--- config.mk ---
export PLATFORM = ihp-sg13g2
export DESIGN_NAME = relm_div_seq
export DESIGN_NICKNAME = d
export VERILOG_FILES = /design/src/rtl/relm_div_seq.sv
export SDC_FILE = /design/constraint.sdc
export NUM_CORES = 1
export LEC_CHECK = 0
export BUFFER_PORTS_ARGS = -buffer_cell sg13g2_buf_2
export CORE_ASPECT_RATIO = 0.5
export CORE_UTILIZATION = 40
export CTS_CLUSTER_DIAMETER = 60
export DETAILED_ROUTE_END_ITERATION = 7
export PLACE_DENSITY = 0.7
export SYNTH_ARGS = -nofsm -noshare
export SYNTH_HDL_FRONTEND = slang
export SYNTH_SLANG_ARGS = --single-unit
--- constraint.sdc ---
create_clock -name clk -period 2.35 [get_ports clk]
set_clock_uncertainty 0.1 [all_clocks]
set_input_delay 0.235 -clock clk [delete_from_list [all_inputs] [get_ports clk]]
set_output_delay 0.235 -clock clk [all_outputs]
set_load 0.01 [all_outputs]
--- src/rtl/relm_div_seq.sv ---
// Sequential divider that drives an external combinational custom unit through
// DIV / INIT / LOOP / MOD issue cycles. Optional signed mode: RELM_DIV_SIGNED_EN.
module relm_div_seq #(
  parameter int WD  = 32,
  parameter int WOP = 5
) (
  input  logic            clk,
  input  logic            rst,
  input  logic            start_in,
  input  logic [WD-1:0]   n_in,
  input  logic [WD-1:0]   d_in,
  output logic            busy_out,
  output logic            done_out,
  output logic [WD-1:0]   q_out,
  output logic [WD-1:0]   r_out,
  output logic            div0_out,
  output logic [WOP-1:0]  op_out,
  output logic            opb_out,
  output logic [WD-1:0]   x_out,
  output logic [WD-1:0]   a_out,
  output logic [WD-1:0]   xb_out,
  output logic [3*WD-1:0] cb_out,
  input  logic [WD-1:0]   a_in,
  input  logic [3*WD-1:0] cb_in,
  output logic [2:0]      state_dbg
);

  localparam int IW = $clog2(WD);

  // Handshake: start_in is accepted only while busy_out=0 (IDLE); busy_out then
  // stays high through the single done_out cycle, when q/r/div0 are valid.
  typedef enum logic [2:0] {
    S_IDLE = 3'd0,
    S_DIV  = 3'd1,
    S_INIT = 3'd2,
    S_LOOP = 3'd3,
    S_MOD  = 3'd4,
    S_DONE = 3'd5
`ifdef RELM_DIV_SIGNED_EN
    ,
    S_ABS  = 3'd6,
    S_FIX  = 3'd7
`endif
  } state_t;

  state_t          state;
  logic [WD-1:0]   a_q, b_q, c_q, d_q, xb_q, q_q, r_q;
  logic            busy_q, done_q, div0_q, opb_q;
  logic [1:0]      sel_q;
`ifdef RELM_DIV_SIGNED_EN
  logic            n_neg, q_neg;
`endif

  function automatic logic [IW-1:0] msb_pos(input logic [WD-1:0] v);
    msb_pos = '0;
    for (int i = 0; i < WD; i++)
      if (v[i]) msb_pos = IW'(i);
  endfunction

  logic [WD-1:0] b_in, c_in, d_in_cu, onehot_k;
  logic [IW-1:0] k;
  logic          early;

  assign b_in     = cb_in[WD-1:0];
  assign c_in     = cb_in[2*WD-1:WD];
  assign d_in_cu  = cb_in[3*WD-1:2*WD];
  // Both are one-hot MSB markers, so a plain compare tells whether N < 2^pos(D).
  assign early    = b_in > a_in;
  assign k        = msb_pos(a_in) - msb_pos(b_in);
  assign onehot_k = {{(WD-1){1'b0}}, 1'b1} << k;

  assign busy_out  = busy_q;
  assign done_out  = done_q;
  assign q_out     = q_q;
  assign r_out     = r_q;
  assign div0_out  = div0_q;
  assign op_out    = {{(WOP-3){1'b0}}, 3'b101};
  assign opb_out   = opb_q;
  assign x_out     = {{(WD-WOP-2){1'b0}}, sel_q, {WOP{1'b0}}};
  assign a_out     = a_q;
  assign xb_out    = xb_q;
  assign cb_out    = {d_q, c_q, b_q};
  assign state_dbg = state;

  always_ff @(posedge clk) begin
    if (rst) begin
      state  <= S_IDLE;
      a_q    <= '0;
      b_q    <= '0;
      c_q    <= '0;
      d_q    <= '0;
      xb_q   <= '0;
      q_q    <= '0;
      r_q    <= '0;
      busy_q <= 1'b0;
      done_q <= 1'b0;
      div0_q <= 1'b0;
      opb_q  <= 1'b0;
      sel_q  <= 2'b00;
`ifdef RELM_DIV_SIGNED_EN
      n_neg  <= 1'b0;
      q_neg  <= 1'b0;
`endif
    end else begin
      done_q <= 1'b0;
      case (state)
        S_IDLE: begin
          if (start_in) begin
            busy_q <= 1'b1;
            if (d_in == '0) begin
              q_q    <= '1;
              r_q    <= n_in;
              div0_q <= 1'b1;
              done_q <= 1'b1;
              state  <= S_DONE;
            end else begin
              a_q    <= n_in;
              xb_q   <= d_in;
              div0_q <= 1'b0;
`ifdef RELM_DIV_SIGNED_EN
              n_neg  <= n_in[WD-1];
              q_neg  <= n_in[WD-1] ^ d_in[WD-1];
              state  <= S_ABS;
`else
              state  <= S_DIV;
`endif
            end
          end
        end
`ifdef RELM_DIV_SIGNED_EN
        S_ABS: begin
          a_q   <= a_q[WD-1] ? -a_q : a_q;
          xb_q  <= xb_q[WD-1] ? -xb_q : xb_q;
          state <= S_DIV;
        end
`endif
        S_DIV: begin
          d_q <= d_in_cu;
          c_q <= c_in;
          b_q <= b_in;
          if (early) begin
            a_q    <= a_in;
            q_q    <= '0;
            r_q    <= c_in;
`ifdef RELM_DIV_SIGNED_EN
            state  <= S_FIX;
`else
            done_q <= 1'b1;
            state  <= S_DONE;
`endif
          end else begin
            a_q   <= onehot_k;
            opb_q <= 1'b1;
            sel_q <= 2'b10;
            state <= S_INIT;
          end
        end
        S_INIT: begin
          a_q   <= a_in;
          {d_q, c_q, b_q} <= cb_in;
          sel_q <= 2'b01;
          state <= S_LOOP;
        end
        S_LOOP: begin
          a_q <= a_in;
          {d_q, c_q, b_q} <= cb_in;
          // The unit retires two quotient bits per pass; an empty mask means done.
          if (a_in == '0) begin
            sel_q <= 2'b11;
            state <= S_MOD;
          end
        end
        S_MOD: begin
          a_q   <= a_in;
          {d_q, c_q, b_q} <= cb_in;
          q_q   <= b_in;
          r_q   <= a_in;
          opb_q <= 1'b0;
          sel_q <= 2'b00;
`ifdef RELM_DIV_SIGNED_EN
          state <= S_FIX;
`else
          done_q <= 1'b1;
          state  <= S_DONE;
`endif
        end
`ifdef RELM_DIV_SIGNED_EN
        S_FIX: begin
          q_q    <= q_neg ? -q_q : q_q;
          r_q    <= n_neg ? -r_q : r_q;
          done_q <= 1'b1;
          state  <= S_DONE;
        end
`endif
        S_DONE: begin
          busy_q <= 1'b0;
          state  <= S_IDLE;
        end
        default: begin
          busy_q <= 1'b0;
          opb_q  <= 1'b0;
          sel_q  <= 2'b00;
          state  <= S_IDLE;
        end
      endcase
    end
  end

endmodule

==> reports/qor.csv, run 1 <==
metric;value;unit
Reg power frac;49.0;%
antenna violations before repair;0;
Num CTS Buffers;40;
period utilization;88.1;%
Final Instance Area;31200;um^2
Seq/Total Area, Yosys;48.0;%
worst-margin pin slew;0.395;ns
Crit-path slowest cell;nor4_1;
Post-CTS Hold Fix Bufs;0;
gr ovfl total;0;
final setup fails;0;
critical path launch point type;input pin;
PD cells;419;nW/um^2
Hold Vio Cnt, Final;0;
Post-CTS Resized;0;
sequential standard cell area;11400;um^2
initial drt markers;1023;
synthesis-stage register bit count;233;
Primary FF master, synth;dfrbpq_1;
hpwl dp;58300;um
pin count of the biggest net entering global routing;9;
mapped cell area;23800;um^2
drc violations;0;
Synth area leaders;dfrbpq_1 48%, a21oi_1 11%, nand2_1 9.7%;
Post-Layout Cell Count;2336;
CTS root buf;buf_16;
io pins;463;
nets;2527;
area of the multi-input gates;10400;um^2
Setup WS pre-CTS;0.0733;ns
Clk pwr share;30.3;%
crit-path cells;buf_2, nor2b_1, nor4_1, nand4_1, nor4_1, nor3_1, a21oi_1, a21oi_2, buf_4, buf_1, a221oi_1, a21oi_1;
Final Power;13.1;mW
Via Count;13900;
leakage power;1870;nW
routability congestion estimate;0.516;
Tot GR Track Use;11.1;%
fraction of layout cells with a size suffix above 1;21.9;%
n_taps;0;
WL/cell;30.0;um
internal power;9.87;mW
Max-slew headroom;84.2;%
arrival time worst endpoint;2.10;ns
Routed WL;70000;um
Metal3 Wirelength;26500;um
MaxCap Viol Count;0;
critical-path maximum fanout;7;
Worst Path Required;2.38;ns
row count;45;
Metal2 WL;38900;um
Avg Synthesized Cell Area;14.7;um^2
Logic pwr share;20.8;%
Vias/cell;5.93;
DIE HEIGHT;207;um
Port-buffer cells;427;
Fillers;3409;
Final Max Slew Viols;0;
die width;380;um
Gate Count Post-Synth;1615;
Sw Ratio;24.5;%
setup ws final;0.280;ns
HP Class;input pin to flip-flop;
Setup CP Type;input pin to flip-flop;
Ant. Diodes;0;
first-pass GRT wire length;101000;um
CTS tree;done;
antenna viol nets, final;0;
core footprint;58500;um^2
initial cell density of the core;40.6;%
cell taking the most area after synthesis;dfrbpq_1;
clk sink count;233;
vias in the first global route;13300;
critical path endpoint category;flip-flop;
Net Sw Power;3.21;mW
first-pass detailed-route iteration total;6;
share of the synthesized area in the top cell type;48.0;%
Area growth syn-to-layout;31.4;%
Post-CTS Setup Inserts;0;
clock latency on the worst-skew pair;0.26;ns
Ys Warns;1;
die footprint;78700;um^2
largest stage delay on the critical path;0.26;ns
Fmax;483;MHz
WL Metal4;4380;um
setup_tns;0;ns
max-fanout violation count;0;
Max VDD drop;0.00871;V
count of cell types in the netlist;35;
Placed Area;29300;um^2
Reg clk slew, reported paths;0.02;ns
H-Tree Depth;3;
Post-Place Cells;2290;
RSZ-0062 raised after global routing;false;
post-layout minimum cycle time;2.07;ns
status;completed;
clk buf depth;3;
power groups by stage:
stage               Combinational [mW]  Sequential (mW)  Clock (mW)
CTS                               2.70             6.41        3.99
floorplan                         1.35             6.53           0
global route                      2.99             6.45        4.14
detailed placement                2.69             6.45           0
global placement                  2.66             6.43           0
finish                            2.72             6.40        3.96
critical path, delay by kind of cell:
family	cells	cell delay, ns
compound gates	4	0.65
buf+inv	3	0.40
simple gates	5	0.80
placed cells by master, fill, tap and decap left out, types with 7 or more instances in the layout:
cell	n
buf_2	448
nand2_1	317
a21oi_1	286
tiehi	235
dfrbpq_1	233
buf_1	162
nor2_1	126
o21ai_1	93
a221oi_1	49
nand2b_1	45
buf_16	43
nand3_1	41
a22oi_1	33
tielo	33
inv_1	29
nor2b_1	28
nor4_1	24
nand4_1	13
nor3_1	13
or2_1	11
mux2_1	10
xor2_1	9
nor4_2	9
and2_1	8
xnor2_1	7
cells by family after synthesis:
logic type	synth area share, %
compound gates	19.4
flops	48.0
simple gates	22.7
mux	0.764
xor+xnor	0.978
buf+inv	8.12
other cells	0.0611
cell type report:
| type | count | area share [%] |
|---|---|---|
| Clock inverter | 3 | 0.0523 |
| Tie cell | 268 | 6.23 |
| Multi-Input combinational cell | 1147 | 33.3 |
| Sequential cell | 233 | 36.6 |
| Clock buffer | 43 | 6.25 |
| Timing Repair Buffer | 615 | 17.1 |
| Inverter | 27 | 0.476 |
state kept, by name (all words and copies together) (netlist names):
name	cells
a_out	32
b_q	32
busy_out	1
c_q	32
d_q	32
div0_out	1
done_out	1
opb_out	1
q_out	32
r_out	32
sel_q	2
state_dbg	3
xb_out	32
path summary, 6_finish.rpt:
kind,startpoint,end,slack (ns),cells after the start
max,a_in[9],a_out[12]$_SDFFE_PP0P_,0.28,12
max reg2reg,state_dbg[1]$_SDFFE_PP0P_,a_out[12]$_SDFFE_PP0P_,0.45,8
min,cb_in[78],d_q[14]$_SDFFE_PP0P_,0.05,3
min reg2reg,d_q[14]$_SDFFE_PP0P_,d_q[14]$_SDFFE_PP0P_,0.19,2
synth_stat cells (all sizes together) (5+ instances only):
cell and number:
nor4 33, a21oi 289, dfrbpq 233, nor2 126, or2 11, nor3 15
xor2 9, inv 27, a22oi 33, o21ai 93, nor2b 28, xnor2 7
or3 5, nand2b 45, and2 8, nand4 13, buf 206, nand2 317
nand3 41, a221oi 49, mux2 10
metrics by stage:
step	util (%)	hold slack, ns
global route	53.3	0.0103
detailed placement	50.0	0.184
floorplan	-	0.190
global placement	50.0	0.182
CTS	53.3	0.00557
finish	53.3	0.0461
metal layers:
metal   vias to the layer above  part of all wire [%]  track usage [%]
Metal5                        -                  0.27           0.0608
Metal4                       14                   6.3            0.640
Metal3                      550                    38             15.5
Metal2                     6455                    56             29.7
Metal1                     6831                     -                -
No activity file was read; power rests on OpenSTA's default activity.
==> inputs of run 2 (changes only) <==
--- a/config.mk
+++ b/config.mk
@@ -10,6 +10,7 @@
 export CORE_UTILIZATION = 40
 export CTS_CLUSTER_DIAMETER = 60
 export DETAILED_ROUTE_END_ITERATION = 7
+export MAX_ROUTING_LAYER = Metal4
 export PLACE_DENSITY = 0.7
 export SYNTH_ARGS = -nofsm -noshare
 export SYNTH_HDL_FRONTEND = slang
==> constraint.sdc (replaced) <==
create_clock -name clk -period 2.3 [get_ports clk]
set_clock_uncertainty 0.1 [all_clocks]
set_input_delay 0.23 -clock clk [delete_from_list [all_inputs] [get_ports clk]]
set_output_delay 0.23 -clock clk [all_outputs]
set_load 0.01 [all_outputs]
==> reports/qor.csv, run 2 (synthesis results as in run 1) <==
metric;value;unit
Routed WL;71100;um
gr ovfl total;0;
critical path launch point type;flip-flop;
PD cells;427;nW/um^2
Post-CTS Resized;0;
Reg clk slew, reported paths;0.02;ns
Post-CTS Hold Fix Bufs;4;
MaxCap Viol Count;0;
Setup WS pre-CTS;0.0283;ns
period utilization;87.8;%
setup ws final;0.281;ns
leakage power;1850;nW
n_taps;0;
critical path endpoint category;flip-flop;
clk sink count;233;
first-pass GRT wire length;103000;um
row count;45;
hpwl dp;58900;um
Tot GR Track Use;15.7;%
crit-path cells;buf_1, nor2b_1, and2_1, nor2_1, buf_1, buf_1, nand2_1, a21oi_1, a21oi_1, nor2_1;
Area growth syn-to-layout;32.9;%
Worst Path Required;2.33;ns
Crit-path slowest cell;nor2_1;
largest stage delay on the critical path;0.35;ns
pin count of the biggest net entering global routing;9;
die width;380;um
Ant. Diodes;0;
clock latency on the worst-skew pair;0.26;ns
Final Max Slew Viols;0;
antenna viol nets, final;0;
Port-buffer cells;427;
first-pass detailed-route iteration total;5;
Post-CTS Setup Inserts;0;
Hold Vio Cnt, Final;0;
arrival time worst endpoint;2.05;ns
H-Tree Depth;3;
Fillers;3385;
Max-slew headroom;83.1;%
nets;2543;
initial drt markers;894;
DIE HEIGHT;207;um
HP Class;input pin to flip-flop;
Placed Area;29500;um^2
fraction of layout cells with a size suffix above 1;22.3;%
Setup CP Type;flip-flop to flip-flop;
Num CTS Buffers;41;
final setup fails;0;
critical-path maximum fanout;8;
io pins;463;
Final Instance Area;31600;um^2
Max VDD drop;0.0207;V
commonest non-fill, non-tap cell in the layout;buf_2;
RSZ-0062 raised after global routing;false;
core footprint;58500;um^2
setup_tns;0;ns
vias in the first global route;13800;
post-layout minimum cycle time;2.02;ns
max-fanout violation count;0;
Fmax;495;MHz
die footprint;78700;um^2
CTS tree;done;
worst-margin pin slew;0.423;ns
antenna violations before repair;0;
status;completed;
Worst path most repeated cell;buf_1;
WL/cell;30.2;um
Via Count;13800;
most frequent cells in the layout;443 x buf_2, 317 x nand2_1, 286 x a21oi_1;
routability congestion estimate;0.660;
Vias/cell;5.87;
initial cell density of the core;40.6;%
clk buf depth;3;
CTS root buf;buf_16;
drc violations;0;
==> run 2: cell types whose count changed in the layout (fill, tap and decap cells not counted), sizes merged <==
cell,change
buf,+12
inv,+1
dlygate4sd3,+4
==> run 2: report_power, final <==
group          switching (mW)  internal [mW]
combinational            1.78           1.08
sequential              0.205           6.34
clock                    1.34           2.76
==> run 2: layer usage <==
layer	track usage [%]	up-vias	share of wire, %	wire (um)
Metal1	-	6874	-	-
Metal3	16.0	556	38	27200
Metal4	0.711	0	6.3	4510
Metal5	-	-	0	0
Metal2	30.3	6385	55	39400
==> run 2: layout make-up <==
cell class                      instances  area (um^2)  share of cell area (%)
Clock inverter                          4         30.8                  0.0977
Sequential cell                       233        11400                    36.1
Inverter                               27          149                   0.471
Multi-Input combinational cell       1147        10400                    32.9
Clock buffer                           44         1970                    6.25
Tie cell                              268         1950                    6.16
Timing Repair Buffer                  630         5670                    17.9
==> run 2: worst paths after layout <==
path                                           startpoint  cells after the start  slack, ns                     end
worst max-delay path            state_dbg[0]$_SDFFE_PP0P_                     10       0.28  r_out[22]$_SDFFE_PP0P_
worst max register to register  state_dbg[0]$_SDFFE_PP0P_                     10       0.28  r_out[22]$_SDFFE_PP0P_
worst min register to register       b_q[30]$_SDFFE_PP0P_                      2       0.19    b_q[30]$_SDFFE_PP0P_
worst min-delay path                            cb_in[64]                      3       0.04     d_q[0]$_SDFFE_PP0P_
==> run 2: worst max-delay path, delay by kind of cell (launching register included) <==
| kind | cells | cell delay (ns) |
|---|---|---|
| compound gates | 2 | 0.18 |
| buf+inv | 3 | 0.52 |
| flops | 1 | 0.23 |
| simple gates | 5 | 0.87 |
==> run 2: per-stage QoR <==
| stage | hold slack [ns] | std cells | total power [mW] | util [%] |
|---|---|---|---|---|
| floorplan | 0.190 | 1881 | 8.05 | - |
| global placement | 0.185 | 2301 | 9.37 | 50.4 |
| detailed placement | 0.190 | 2301 | 9.42 | 50.4 |
| CTS | 0.000741 | 2353 | 13.5 | 53.9 |
| global route | 0.00821 | 2353 | 14.0 | 53.9 |
| finish | 0.0432 | 2353 | 13.5 | 53.9 |
==> inputs of run 3 (changes only) <==
--- a/config.mk
+++ b/config.mk
@@ -5,6 +5,7 @@
 export SDC_FILE = /design/constraint.sdc
 export NUM_CORES = 1
 export LEC_CHECK = 0
+export ABC_CLOCK_PERIOD_IN_PS = 1890
 export BUFFER_PORTS_ARGS = -buffer_cell sg13g2_buf_2
 export CORE_ASPECT_RATIO = 0.5
 export CORE_UTILIZATION = 40
==> constraint.sdc (replaced) <==
create_clock -name clk -period 1.89 [get_ports clk]
set_clock_uncertainty 0.1 [all_clocks]
set_input_delay 0.189 -clock clk [delete_from_list [all_inputs] [get_ports clk]]
set_output_delay 0.189 -clock clk [all_outputs]
set_load 0.01 [all_outputs]
==> reports/qor.csv, run 3 (synthesis results as in run 1) <==
metric;value;unit
Max-slew headroom;86.7;%
antenna violations before repair;0;
Worst Path Required;1.92;ns
CTS tree;done;
Num CTS Buffers;41;
hpwl dp;61000;um
gr ovfl total;0;
nets;2792;
vias in the first global route;14500;
die width;380;um
Metal2 WL;42500;um
Reg clk slew, reported paths;0.03;ns
setup_tns;0;ns
Ant. Diodes;0;
core footprint;58500;um^2
period utilization;97.4;%
R2R Path End;a_out[10]$_SDFFE_PP0P_;
post-layout minimum cycle time;1.84;ns
PD cells;484;nW/um^2
most frequent cells in the layout;474 x buf_2, 316 x nand2_1, 279 x buf_1;
HP Class;input pin to flip-flop;
initial drt markers;954;
first-pass detailed-route iteration total;5;
Fmax;543;MHz
Final Power;16.9;mW
Setup WS pre-CTS;-0.239;ns
arrival time worst endpoint;1.87;ns
reg2reg start;state_dbg[0]$_SDFFE_PP0P_;
WL Metal4;5080;um
DIE HEIGHT;207;um
die footprint;78700;um^2
critical-path maximum fanout;8;
H-Tree Depth;3;
clock latency on the worst-skew pair;0.26;ns
row count;45;
clk sink count;233;
fraction of layout cells with a size suffix above 1;24.0;%
Max VDD drop;0.0131;V
Port-buffer cells;427;
CP endpoint;r_out[19]$_SDFFE_PP0P_;
n_taps;0;
antenna viol nets, final;0;
pin count of the biggest net entering global routing;9;
critical path endpoint category;flip-flop;
Vias/cell;5.74;
leakage power;1700;nW
commonest non-fill, non-tap cell in the layout;buf_2;
drc violations;0;
R2R cell count;7;
critical path launch point type;input pin;
Setup CP Type;input pin to flip-flop;
clk buf depth;3;
worst-margin pin slew;0.332;ns
setup ws final;0.0486;ns
Fillers;3197;
r2r setup slk;0.15;ns
max-fanout violation count;0;
Hold Vio Cnt, Final;0;
Tot GR Track Use;16.4;%
status;completed;
MaxCap Viol Count;0;
CTS root buf;buf_16;
Routed WL;75100;um
Via Count;14900;
initial cell density of the core;40.6;%
RSZ-0062 raised after global routing;true;
Final Max Slew Viols;0;
io pins;463;
WL/cell;28.9;um
final setup fails;0;
Critical path origin;d_in[12];
Area growth syn-to-layout;46.9;%
routability congestion estimate;0.648;
Metal3 Wirelength;27500;um
first-pass GRT wire length;108000;um
run 3: worst min-delay path by stage:
| stage | start | end | depth (start not counted) |
|---|---|---|---|
| 2_1_floorplan | sel_q[1]$_SDFFE_PP0P_ | sel_q[1]$_SDFFE_PP0P_ | 2 |
| 3_3_place_gp | sel_q[1]$_SDFFE_PP0P_ | sel_q[1]$_SDFFE_PP0P_ | 2 |
| 3_5_place_dp | sel_q[1]$_SDFFE_PP0P_ | sel_q[1]$_SDFFE_PP0P_ | 2 |
| 4_1_cts | cb_in[60] | c_q[28]$_SDFFE_PP0P_ | 3 |
| 5_1_grt | cb_in[59] | c_q[27]$_SDFFE_PP0P_ | 3 |
| 6_report | cb_in[48] | c_q[16]$_SDFFE_PP0P_ | 3 |
run 3: per-layer routing:
metal | vias to the layer above | track usage, % | share of wire, %
Metal2 | 6922 | 32.7 | 57
Metal1 | 7378 | - | -
Metal5 | - | - | 0
Metal4 | 0 | 0.514 | 6.8
Metal3 | 643 | 16.1 | 37
run 3: power by group:
group / switching [mW] / internal [mW]
Combinational: 2.29 / 1.66
Clock: 1.64 / 3.33
Sequential: 0.262 / 7.71
run 3: final cells by class:
cell class | count | area, um^2 | area share [%]
Multi-Input combinational cell | 1147 | 10700 | 30.6
Clock buffer | 43 | 1950 | 5.59
Tie cell | 268 | 1950 | 5.57
Inverter | 27 | 149 | 0.426
Sequential cell | 233 | 11400 | 32.7
Clock inverter | 6 | 41.7 | 0.120
Timing Repair Buffer | 879 | 8730 | 25.0
run 3: critical path: stages:
cell and delay [ns]:
dlygate4sd3_1 0.36, buf_2 0.09, nor4_1 0.18, nand4_1 0.18, nor2_2 0.11, nand3_1 0.15
nand2_1 0.09, a21oi_2 0.06, buf_8 0.13, buf_16 0.09, buf_16 0.07, a21oi_2 0.06
a21oi_2 0.03, nor2_1 0.08
run 3: through the flow:
step | hold WS [ns] | utilization (%) | cells | cell area (um^2)
2_1_floorplan | 0.190 | - | 1881 | 25700
3_3_place_gp | 0.178 | 53.0 | 2465 | 31000
3_5_place_dp | 0.185 | 53.0 | 2465 | 31000
4_1_cts | 0.000966 | 58.6 | 2594 | 34300
5_1_grt | 0.00220 | 59.6 | 2603 | 34900
6_report | 0.0298 | 59.6 | 2603 | 34900
run 3: what timing repair did:
item,CTS,global route
hold buffers,80,0
setup endpoints to repair,0,125
hold endpoints to repair,80,0
gates resized for setup,0,72
setup buffers,0,10
